==> src/rtl/au_pkt_pkg.sv <==
// ---------------------------------------------------------------------------
// au_pkt_pkg
// Shared types and helpers for the audio packetizer.
//   state_t           : packetizer FSM states
//   DROP_CNT_W        : width of the saturating drop counter
//   SEQ_BYTES         : bytes of sequence number at the start of the payload
//   PAYLOAD_OFS       : offset of frame data relative to the payload start
//   bytes_per_sample  : bytes occupied by one sample of a given width
//   pkt_bytes         : payload bytes of one complete packet
// Build option: AU_PKT_SEQ_NUM_EN adds a 16-bit little-endian sequence
// number in payload bytes 0..1 and the SEQ state.
// ---------------------------------------------------------------------------
package au_pkt_pkg;

   typedef enum logic [1:0] {
      ST_IDLE  = 2'd0,
`ifdef AU_PKT_SEQ_NUM_EN
      ST_SEQ   = 2'd1,
`endif
      ST_WRITE = 2'd2,
      ST_CHECK = 2'd3
   } state_t;

   localparam int DROP_CNT_W = 8;

`ifdef AU_PKT_SEQ_NUM_EN
   localparam int SEQ_BYTES = 2;
`else
   localparam int SEQ_BYTES = 0;
`endif

   localparam int PAYLOAD_OFS = SEQ_BYTES;

   function automatic int bytes_per_sample(input int sample_w);
      return (sample_w + 7) / 8;
   endfunction

   function automatic int pkt_bytes(input int nchan, input int sample_w, input int frames);
      return SEQ_BYTES + frames * nchan * bytes_per_sample(sample_w);
   endfunction

endpackage

==> src/rtl/au_pkt_serializer.sv <==
// ---------------------------------------------------------------------------
// au_pkt_serializer
// Captures one frame of NCHAN signed samples, sign-extends each to whole
// bytes and presents it one byte per step, channel 0 first, little-endian.
//   clk, rst_n : clock, asynchronous active-low reset
//   cap        : capture din into the shift register
//   next       : present the next byte on data (with cap: present byte 0)
//   din        : flattened samples, channel 0 in the LSBs
//   data       : currently presented byte (registered)
//   done       : data holds the last byte of the frame
// ---------------------------------------------------------------------------
module au_pkt_serializer
   import au_pkt_pkg::*;
#(
   parameter int NCHAN    = 2,
   parameter int SAMPLE_W = 16
) (
   input  logic                      clk,
   input  logic                      rst_n,
   input  logic                      cap,
   input  logic                      next,
   input  logic [NCHAN*SAMPLE_W-1:0] din,
   output logic [7:0]                data,
   output logic                      done
);

   localparam int B      = bytes_per_sample(SAMPLE_W);
   localparam int NBYTES = NCHAN * B;
   localparam int WORD_W = 8 * NBYTES;
   localparam int CNT_W  = $clog2(NBYTES + 1);

   logic [WORD_W-1:0] ext_word;
   logic [WORD_W-1:0] sreg;
   logic [CNT_W-1:0]  rem;

   // NOTE: every variable assigned in always_comb gets a default first, so no
   // path can leave it unassigned and infer a latch.
   always_comb begin
      ext_word = '0;
      for (int ch = 0; ch < NCHAN; ch++) begin
         ext_word[ch*8*B +: 8*B] = (8*B)'($signed(din[ch*SAMPLE_W +: SAMPLE_W]));
      end
   end

   // NOTE: pure datapath storage is left without reset; it is always loaded
   // by cap before anything reads it, and rem=0 marks it as empty.
   always_ff @(posedge clk) begin
      if (cap && next) begin
         sreg <= ext_word >> 8;
      end else if (cap) begin
         sreg <= ext_word;
      end else if (next) begin
         sreg <= sreg >> 8;
      end
   end

   // NOTE: sequential state uses non-blocking assignments so every register
   // samples the pre-edge values, independent of statement order.
   always_ff @(posedge clk or negedge rst_n) begin
      if (!rst_n) begin
         data <= '0;
         rem  <= '0;
      end else if (cap && next) begin
         data <= ext_word[7:0];
         rem  <= CNT_W'(NBYTES - 1);
      end else if (cap) begin
         rem  <= CNT_W'(NBYTES);
      end else if (next) begin
         data <= sreg[7:0];
         rem  <= rem - CNT_W'(1);
      end
   end

   assign done = (rem == '0);

endmodule

==> src/rtl/au_packetizer.sv <==
// ---------------------------------------------------------------------------
// au_packetizer
// Captures NCHAN PCM samples per strobe and writes them byte-wise into a
// ping-pong packet BRAM. A full bank is handed to the Ethernet transmitter
// while capture continues into the other bank; if the transmitter is busy
// the packet is dropped and the bank is refilled.
//   clk, rst_n : clock, asynchronous active-low reset
//   pcm_stb    : one-cycle frame strobe
//   pcm_data   : flattened signed samples, channel 0 in the LSBs
//   eth_busy   : transmitter busy, sampled when a packet completes
//   wr_en      : BRAM write enable
//   wr_addr    : BRAM byte address, MSB selects the bank
//   wr_data    : BRAM write data
//   eth_start  : one-cycle send request
//   eth_bank   : bank to send, valid with eth_start
//   drop_cnt   : saturating count of dropped packets
//   miss       : sticky, a strobe arrived while a frame was in progress
// Build option: AU_PKT_SEQ_NUM_EN prefixes each packet payload with a
// 16-bit little-endian sequence number.
// ---------------------------------------------------------------------------
module au_packetizer
   import au_pkt_pkg::*;
#(
   parameter int NCHAN          = 2,
   parameter int SAMPLE_W       = 16,
   parameter int FRAMES_PER_PKT = 32,
   parameter int HDR_LEN        = 14,
   parameter int ADDR_W         = 11
) (
   input  logic                      clk,
   input  logic                      rst_n,
   input  logic                      pcm_stb,
   input  logic [NCHAN*SAMPLE_W-1:0] pcm_data,
   input  logic                      eth_busy,
   output logic                      wr_en,
   output logic [ADDR_W-1:0]         wr_addr,
   output logic [7:0]                wr_data,
   output logic                      eth_start,
   output logic                      eth_bank,
   output logic [DROP_CNT_W-1:0]     drop_cnt,
   output logic                      miss
);

   localparam int PKT_BYTES  = pkt_bytes(NCHAN, SAMPLE_W, FRAMES_PER_PKT);
   localparam int BANK_BYTES = 2 ** (ADDR_W - 1);
   localparam int OFS_W      = ADDR_W - 1;
   localparam int FC_W       = $clog2(FRAMES_PER_PKT + 1);

   if (NCHAN < 1 || NCHAN > 16 || SAMPLE_W < 1 || SAMPLE_W > 24 ||
       FRAMES_PER_PKT < 1 || HDR_LEN + PKT_BYTES > BANK_BYTES) begin : g_bad_params
      $error("au_packetizer: parameters out of range or packet does not fit a bank");
   end

   state_t           state;
   logic             bank;
   logic [OFS_W-1:0] ofs;        // payload-relative offset of the next write
   logic [FC_W-1:0]  frame_cnt;
   logic             start_frame;
   logic             pkt_done;
   logic             ser_next;
   logic             ser_last;
   logic [7:0]       ser_data;
   logic [OFS_W-1:0] next_ofs_addr;

   assign start_frame   = (state == ST_IDLE) && pcm_stb;
   assign pkt_done      = (frame_cnt == FC_W'(FRAMES_PER_PKT - 1));
   assign next_ofs_addr = OFS_W'(HDR_LEN) + ofs;

`ifdef AU_PKT_SEQ_NUM_EN
   logic [15:0] seq;
   logic        seq_hi;
   logic        sel_seq;
   logic [7:0]  seq_data;
   logic        seq_first;

   assign seq_first = (frame_cnt == '0);
   // The serializer presents byte 0 when the last sequence byte retires.
   assign ser_next  = (start_frame && !seq_first) ||
                      ((state == ST_SEQ) && seq_hi) ||
                      ((state == ST_WRITE) && !ser_last);
   assign wr_data   = sel_seq ? seq_data : ser_data;
`else
   assign ser_next  = start_frame || ((state == ST_WRITE) && !ser_last);
   assign wr_data   = ser_data;
`endif

   au_pkt_serializer #(
      .NCHAN    (NCHAN),
      .SAMPLE_W (SAMPLE_W)
   ) u_ser (
      .clk   (clk),
      .rst_n (rst_n),
      .cap   (start_frame),
      .next  (ser_next),
      .din   (pcm_data),
      .data  (ser_data),
      .done  (ser_last)
   );

   always_ff @(posedge clk or negedge rst_n) begin
      if (!rst_n) begin
         state     <= ST_IDLE;
         bank      <= 1'b0;
         ofs       <= '0;
         frame_cnt <= '0;
         wr_en     <= 1'b0;
         wr_addr   <= '0;
         eth_start <= 1'b0;
         eth_bank  <= 1'b0;
         drop_cnt  <= '0;
         miss      <= 1'b0;
`ifdef AU_PKT_SEQ_NUM_EN
         seq       <= '0;
         seq_hi    <= 1'b0;
         sel_seq   <= 1'b0;
         seq_data  <= '0;
`endif
      end else begin
         eth_start <= 1'b0;
         if (pcm_stb && (state != ST_IDLE)) begin
            miss <= 1'b1;
         end

         case (state)
            ST_IDLE: begin
               if (pcm_stb) begin
                  wr_en   <= 1'b1;
                  wr_addr <= {bank, next_ofs_addr};
                  ofs     <= ofs + OFS_W'(1);
`ifdef AU_PKT_SEQ_NUM_EN
                  if (seq_first) begin
                     state    <= ST_SEQ;
                     sel_seq  <= 1'b1;
                     seq_hi   <= 1'b0;
                     seq_data <= seq[7:0];
                  end else begin
                     state <= ST_WRITE;
                  end
`else
                  state <= ST_WRITE;
`endif
               end
            end

`ifdef AU_PKT_SEQ_NUM_EN
            ST_SEQ: begin
               wr_addr <= {bank, next_ofs_addr};
               ofs     <= ofs + OFS_W'(1);
               if (!seq_hi) begin
                  seq_hi   <= 1'b1;
                  seq_data <= seq[15:8];
               end else begin
                  sel_seq <= 1'b0;
                  state   <= ST_WRITE;
               end
            end
`endif

            ST_WRITE: begin
               if (ser_last) begin
                  wr_en <= 1'b0;
                  state <= ST_CHECK;
               end else begin
                  wr_addr <= {bank, next_ofs_addr};
                  ofs     <= ofs + OFS_W'(1);
               end
            end

            ST_CHECK: begin
               state <= ST_IDLE;
               if (pkt_done) begin
                  frame_cnt <= '0;
                  ofs       <= '0;
                  if (!eth_busy) begin
                     eth_start <= 1'b1;
                     eth_bank  <= bank;
                     bank      <= ~bank;
`ifdef AU_PKT_SEQ_NUM_EN
                     seq       <= seq + 16'd1;
`endif
                  end else if (drop_cnt != '1) begin
                     drop_cnt <= drop_cnt + DROP_CNT_W'(1);
                  end
               end else begin
                  frame_cnt <= frame_cnt + FC_W'(1);
               end
            end

            default: state <= ST_IDLE;
         endcase
      end
   end

endmodule

==> config.mk <==
export PLATFORM = asap7
export DESIGN_NAME = au_packetizer
export DESIGN_NICKNAME = d
export VERILOG_FILES = /design/src/rtl/au_pkt_pkg.sv /design/src/rtl/au_pkt_serializer.sv /design/src/rtl/au_packetizer.sv
export SDC_FILE = /design/constraint.sdc
export NUM_CORES = 1
export LEC_CHECK = 0
export BUFFER_PORTS_ARGS = -buffer_cell BUFx2_ASAP7_75t_R
export CAP_MARGIN = 25
export CORE_MARGIN = 1
export CORE_UTILIZATION = 40
export CORNER = BC
export DETAILED_ROUTE_END_ITERATION = 8
export PLACE_DENSITY = 0.61
export SLEW_MARGIN = 30
export SYNTH_ARGS = -nofsm -noshare
export SYNTH_HDL_FRONTEND = slang
export SYNTH_HIERARCHICAL = 1
export SYNTH_MINIMUM_KEEP_SIZE = 0
export SYNTH_SLANG_ARGS = --single-unit
==> constraint.sdc <==
# times in ps, capacitances in fF
create_clock -name clk -period 340 [get_ports clk]
set_input_delay 34 -clock clk [delete_from_list [all_inputs] [get_ports clk]]
set_output_delay 34 -clock clk [all_outputs]
set_load 1 [all_outputs]
# --- Word-level counts from Yosys, hierarchy flattened ---
# Index checks and enable logic that the tools add are counted.
classes:
  reduce_logical: 21
  n_eq_ne: 9
  muxes: 26
  n_bitwise: 2
  n_addsub: 5
ops:
  columns: ["cell", "n"]
  rows:
  - ["32-bit two-way mux", 2]
  - ["10-bit two-way mux", 3]
  - ["10-bit case mux with 3 select lines", 1]
  - ["24-bit two-way mux", 1]
  - ["8-bit two-way mux", 3]
  - ["11-bit two-way mux", 2]
  - ["11-bit case mux with 2 select lines", 1]
  - ["10-bit by 1-bit adder with 10-bit output (second input constant)", 1]
  - ["4-bit by 10-bit adder with 10-bit output (first input constant)", 1]
  - ["3-bit two-way mux", 3]
  - ["3-bit AND reduction", 3]
  - ["8-bit by 1-bit adder with 8-bit output (second input constant)", 1]
  - ["2-bit != test (second input constant)", 4]
  - ["8-bit != test (second input constant)", 1]
  - ["4-bit AND reduction", 2]
  - ["2-bit nonzero test", 4]
  - ["6-bit by 1-bit adder with 6-bit output (second input constant)", 1]
  - ["6-bit by 5-bit == test with 1-bit output (second input constant)", 1]
  - ["6-bit two-way mux", 1]
  - ["3-bit nonzero test", 2]
  - ["1-bit two-way mux", 5]
  - ["2-bit == test (second input constant)", 2]
  - ["1-bit logical AND", 4]
  - ["2-bit two-way mux", 2]
  - ["other kinds (10)", 12]
totals:
  regBits: 85
  out_inout_bits: 31
  word_cells: 77
  inputBits: 36

# --- Depth between registers and ports, before layout ---
logic_depth:
  ltp_word: 7
  mapped_depth: 11
  depth_no_buf: 7

# --- Hierarchy ---
# The synthesis kept the hierarchy.
by_module_without_submodules:
  columns: ["mod", "area_per_inst_um2", "cells_each", "seq_area_each_um2", "n_inst"]
  rows:
  - ["au_pkt_serializer", 32.163, 218, 13.501, 1]
  - ["au_packetizer", 30.749, 208, 15.921, 1]

# --- Worst setup path before layout ---
# OpenSTA, ideal clock, no wires.
synth_path:
  path_type: "register to register"
  startpoint: "reg state[1]"
  endpoint: "reg u_ser.sreg[1]"
  stages_incl_launch_ff: 12
  period_less_slack_ps: 259.7
  path_slack_ps: 80.3
  setup_time_ps: 15.2
  t_arrival_ps: 244.6
  t_required_ps: 324.8
  n_path_buf: 4
  cell_sequence: "DFFASRHQNx1 INVx1 AND2x2 OR2x2 BUFx2 INVx1 BUFx2 BUFx6f INVx4 BUFx4f OA211x2 AOI21x1"
synth_between:
  elab_chain_cells: 5
  word_cells_on_any_way: 9
  cone_classes: "1 x eq/ne; 2 x mux; 6 x reduce/logical"
synth_rtl:
  columns: ["element", "line", "source"]
  rows:
  - ["from (decl)", "au_packetizer.sv:54", "state_t state;"]
  - ["from (signal assigned)", "au_packetizer.sv:102", "state <= ST_IDLE;"]
  - ["from (signal assigned)", "au_packetizer.sv:140", "state <= ST_WRITE;"]
  - ["from (signal assigned)", "au_packetizer.sv:162", "state <= ST_CHECK;"]
  - ["2-bit == test or 2-bit zero test (tied branches)", "au_packetizer.sv:83, au_packetizer.sv:65", null]
  - ["1-bit logical AND, on equally long branches", "au_packetizer.sv:83, au_packetizer.sv:65", null]
  - ["1-bit logical OR *", "au_packetizer.sv:83", "assign ser_next = start_frame || ((state == ST_WRITE) && !ser_last);"]
  - ["net ser_next", "au_packetizer.sv:60", "logic ser_next;"]
  - ["1-bit logical AND", "au_pkt_serializer.sv:48", "if (cap && next) begin"]
  - ["3-bit nonzero test (no line) or 24-bit two-way mux (tied branches)", null, null]
  - ["to (signal assigned)", "au_pkt_serializer.sv:49", "sreg <= ext_word >> 8;"]
  - ["to (signal assigned)", "au_pkt_serializer.sv:51", "sreg <= ext_word;"]
  - ["to (signal assigned)", "au_pkt_serializer.sv:53", "sreg <= sreg >> 8;"]
  - ["to (decl)", "au_pkt_serializer.sv:33", "logic [WORD_W-1:0] sreg;"]
# The timed path passes the listed nets; every way through them passes the cells marked *.
# A chain may end at the register's enable or synchronous reset.

# --- Worst setup path in the final report ---
layout_path:
  startpoint: "reg state[1]"
  endpoint: "reg u_ser.sreg[5]"
layout_between:
  elab_chain_cells: 5
  word_cells_on_any_way: 9
  cone_classes: "1 x eq/ne; 2 x mux; 6 x reduce/logical"
layout_rtl:
  columns: ["element", "line"]
  rows:
  - ["2-bit == test or 2-bit zero test (tied branches)", "au_packetizer.sv:83, au_packetizer.sv:65"]
  - ["1-bit logical AND, on equally long branches", "au_packetizer.sv:83, au_packetizer.sv:65"]
  - ["1-bit logical OR", "au_packetizer.sv:83"]
  - ["1-bit logical AND", "au_pkt_serializer.sv:48"]
  - ["3-bit nonzero test (no line) or 24-bit two-way mux (tied branches)", null]
# Several ways; a longest one is shown, not always the timed one.

==> out/qor_table.md <==
| Parameter | Reported |
|:---|:---|
| Number of global-route vias before repair | 3690 |
| Worst Path Arrival | 300 ps |
| CP required | 378 ps |
| Flop-to-flop setup slack | 78 ps |
| M3 wire len | 492 um |
| Longest Clk Path Bufs | 2 |
| Later-pin clock latency in the skew report | 48 ps |
| Delay-heaviest family, CP | buffers and inverters |
| Leading area contributor after synthesis | DFFASRHQNx1_ASAP7_75t_R |
| Fraction of post-synthesis cell area in the top cell type by area | 31.9% |
| Initial DRT Pass Iterations | 3 |
| Run status | finished clean |
| Setup WS post-layout | 77.8 ps |
| Number of sinks handled by clock tree synthesis | 85 |
| Routed len/inst | 1.61 um |
| Start point of the worst hold path | pcm_data[15] |
| Hold Crit Endpoint | u_ser/sreg[7] |
| Hold path cells | 3 |
| Clock transition at the registers of the reported paths | 19 ps |
| Total chip power | 1.97 mW |
| Clock root buffer master | BUFx4_ASAP7_75t_R |
| Worst slack at placement | 78.1 ps |
| Total routed wire length on the M2 layer | 415 um |
| Final cycle utilization of the critical path | 77.1% |
| Fraction of registers with async set/reset | 62.4% |
| Number of hold-slack violations in the final timing report | 0 |
| Sum of M4 wire segment lengths after detailed routing | 73 um |
| CP startpoint kind | register |
| Sum of buffers and inverters on the critical path | 3 |
| Finished Cell Area | 72.4 um2 |
| Gr ovfl total | 0 |
| Destination of the worst register-to-register timing path | u_ser/sreg[5] |
| Global Route Usage Sum | 6.28% |
| Maximum net fanout on the critical path | 25 |
| Leading cell types by total area after synthesis | DFFASRHQNx1_ASAP7_75t_R, DFFHQNx1_ASAP7_75t_R, AOI21x1_ASAP7_75t_R, NOR2x1_ASAP7_75t_R, OA21x2_ASAP7_75t_R |
| Critical Setup Path Class | reg2reg |
| Final Net Count | 576 |
| Final worst clock skew | 3.00 ps |
| Number of buffer cells added on primary ports | 66 |
| Row count | 46 |
| Area growth from synthesis to layout | 15.1% |
| Number of storage elements in the synthesis netlist | 85 |
| Total wire length | 1030 um |
| Fraction of final layout cells with drive strength greater than 1 | 34.7% |
| Number of maximum-capacitance violations | 0 |
| FF-to-FF path depth | 7 |
| Antenna Nets Post-Route | 0 |
| Area of the mapped netlist | 62.9 um2 |
| Antenna fix cells | 0 |
| Share of synthesized area occupied by flip-flops and latches | 46.8% |
| Main combinational cell family by area after synthesis | compound AO/OA/AOI/OAI gates |
| Horizontal die dimension | 14.5 um |
| Adder and majority gate portion of the synthesized area | 0% |
| Initial core utilization | 40.6% |
| Xor and xnor area share after synthesis | 3.85% |
| Leakage | 37.7 nW |
| Maximum number of pins on one net before global-route repair | 54 |
| Ordered list of cells on the worst path | INVx1, AND2x2, OR2x2, INVx2, INVx4, OA211x2, AOI21x1 |
| Predominant post-synthesis flop cell | DFFASRHQNx1_ASAP7_75t_R |
| Complex-gate fraction of the synthesized area | 20.7% |
| Maximum VDD drop | 7710 uV |
| CTS-repair resized insts | 0 |
| Setup repair after global routing missed its margin | false |
| Simple-gate area share of the yosys netlist | 19.9% |
| Io pins | 67 |
| Sum of net half-perimeters after detailed placement | 736 um |
| 1st-iter DRT viols | 80 |
| CTS tree | done |
| Die area | 211 um2 |
| # setup viols final | 0 |
| Final min period | 262 ps |
| Syn Inst Count | 426 |
| Crit path max-delay cell type | DFFASRHQNx1_ASAP7_75t_R |
| Core Box Area | 155 um2 |
| Slew Limit Fails | 0 |
| Worst path max stage delay | 56 ps |
| Routability congestion estimate | 0.545 |
| Wire length of the first global-routing pass | 1730 um |
| Total number of H-tree levels | 3 |
| # DRC | 0 |
| Final-layout setup total negative slack | 0 ps |
| Startpoint of the worst-slack reg-to-reg timing path | state[1] |
| Yosys warns | 33 |
| Post-detailed-placement cell area | 69.8 um2 |
| CP Capture Type | register |
| Unique masters post-synth | 31 |
| Path category of the worst min-delay check | in2reg |
| Overall via count from detail_route | 3914 |
| Most frequent cell after synthesis | DFFASRHQNx1_ASAP7_75t_R |
| Maximum clock rate | 3810 MHz |
| Slew @ Worst Pin | 174 ps |
| Remaining max-slew budget at the tightest pin | 45.5% |
| Vias per Instance | 6.14 |
| TritonCTS Buffers | 9 |
| Top cells by count, synth | DFFASRHQNx1_ASAP7_75t_R, INVx1_ASAP7_75t_R, AOI21x1_ASAP7_75t_R |
| Die Y | 14.5 um |
| Post-synthesis area per instance | 0.148 um2 |
| Pwr dens | 27200 nW/um2 |
## sequential cells by signal, summed over array words and instances (netlist names)
signal and cells:
eth_start 1, ofs 10, state 2, wr_en 1, eth_bank 1, u_ser/data 8, u_ser/sreg 32, u_ser/rem 3
bank 1, drop_cnt 8, wr_addr 11, miss 1, frame_cnt 6
## kinds of logic (layout without fill, tap and decap cells)
logic type / Yosys count / count (layout)
DFF: 85 / 85
xor gates and xnor gates: 15 / 15
AOI/OAI and AO/OA: 119 / 119
and+or+nand+nor: 133 / 133
buffers and inverters: 72 / 140
other: 2 / 53
## how the worst max path moves through the flow
stage	slack (ps)	to	start	depth (start not counted)
3_5_place_dp	78	u_ser/sreg[6]	state[1]	7
3_3_place_gp	81	u_ser/sreg[6]	state[1]	7
4_1_cts	77	u_ser/sreg[5]	state[1]	7
2_1_floorplan	80	u_ser/sreg[1]	state[1]	11
6_report	78	u_ser/sreg[5]	state[1]	7
5_1_grt	64	u_ser/sreg[5]	state[1]	7
## power breakdown
part           internal, mW  switching (mW)  total (mW)
logic                 0.485           0.503       0.988
registers             0.602           0.112       0.714
clock network         0.142           0.127       0.269
## placed cells by master, fill, tap and decap left out, types with 8 or more instances in the layout
cell type,n
OR3x1_ASAP7_75t_R,18
BUFx4_ASAP7_75t_R,9
OAI21x1_ASAP7_75t_R,10
AO21x1_ASAP7_75t_R,26
TIEHIx1_ASAP7_75t_R,53
OA211x2_ASAP7_75t_R,15
OA21x2_ASAP7_75t_R,27
INVx1_ASAP7_75t_R,43
BUFx2_ASAP7_75t_R,75
NOR2x1_ASAP7_75t_R,34
AOI21x1_ASAP7_75t_R,38
NOR3x1_ASAP7_75t_R,8
OR2x2_ASAP7_75t_R,8
DFFHQNx1_ASAP7_75t_R,32
NAND2x1_ASAP7_75t_R,22
DFFASRHQNx1_ASAP7_75t_R,53
OR4x1_ASAP7_75t_R,8
XNOR2x2_ASAP7_75t_R,9
AND2x2_ASAP7_75t_R,24
## what timing repair did
item                                   4_1_cts  5_1_grt
endpoints found under the hold margin        6        2
setup endpoints to repair                    0        0
setup buffers                                0        0
hold buffers                                 6        2
## metal layers
| layer | track usage, % | share of wire, % | vias up |
|---|---|---|---|
| M4 | 2.80 | 7.1 | 44 |
| M6 | 0 | 0 | 0 |
| M7 | 0 | 0 | - |
| M5 | 2.51 | 4.3 | 0 |
| M3 | 12.0 | 48 | 137 |
| M1 | - | - | 1576 |
| M2 | 13.6 | 40 | 2157 |
## layout make-up
type / instances / area (um2)
sequential: 85 / 29.4
clock inverter: 2 / 0.131
clock buffer: 14 / 1.87
inverter: 45 / 2.03
multi-input combinational: 267 / 27.9
tap: 92 / 2.68
fill: 813 / 82.5
timing repair buffer: 79 / 6.01
tie: 53 / 2.32
## through the flow
| stage | hold slack, ps | instances | utilization (%) |
|---|---|---|---|
| 2_1_floorplan | 17.1 | 477 | - |
| 3_3_place_gp | 39.4 | 613 | 45.1 |
| 3_5_place_dp | 39.7 | 613 | 45.1 |
| 4_1_cts | 0.681 | 635 | 46.6 |
| 5_1_grt | 0.603 | 637 | 46.7 |
| 6_report | 3.06 | 637 | 46.7 |
## worst min-delay path, stage by stage
cell,delay [ps]
BUFx2_ASAP7_75t_R,12
AOI21x1_ASAP7_75t_R,10
AOI21x1_ASAP7_75t_R,7
(Power assumes the default switching activity.)
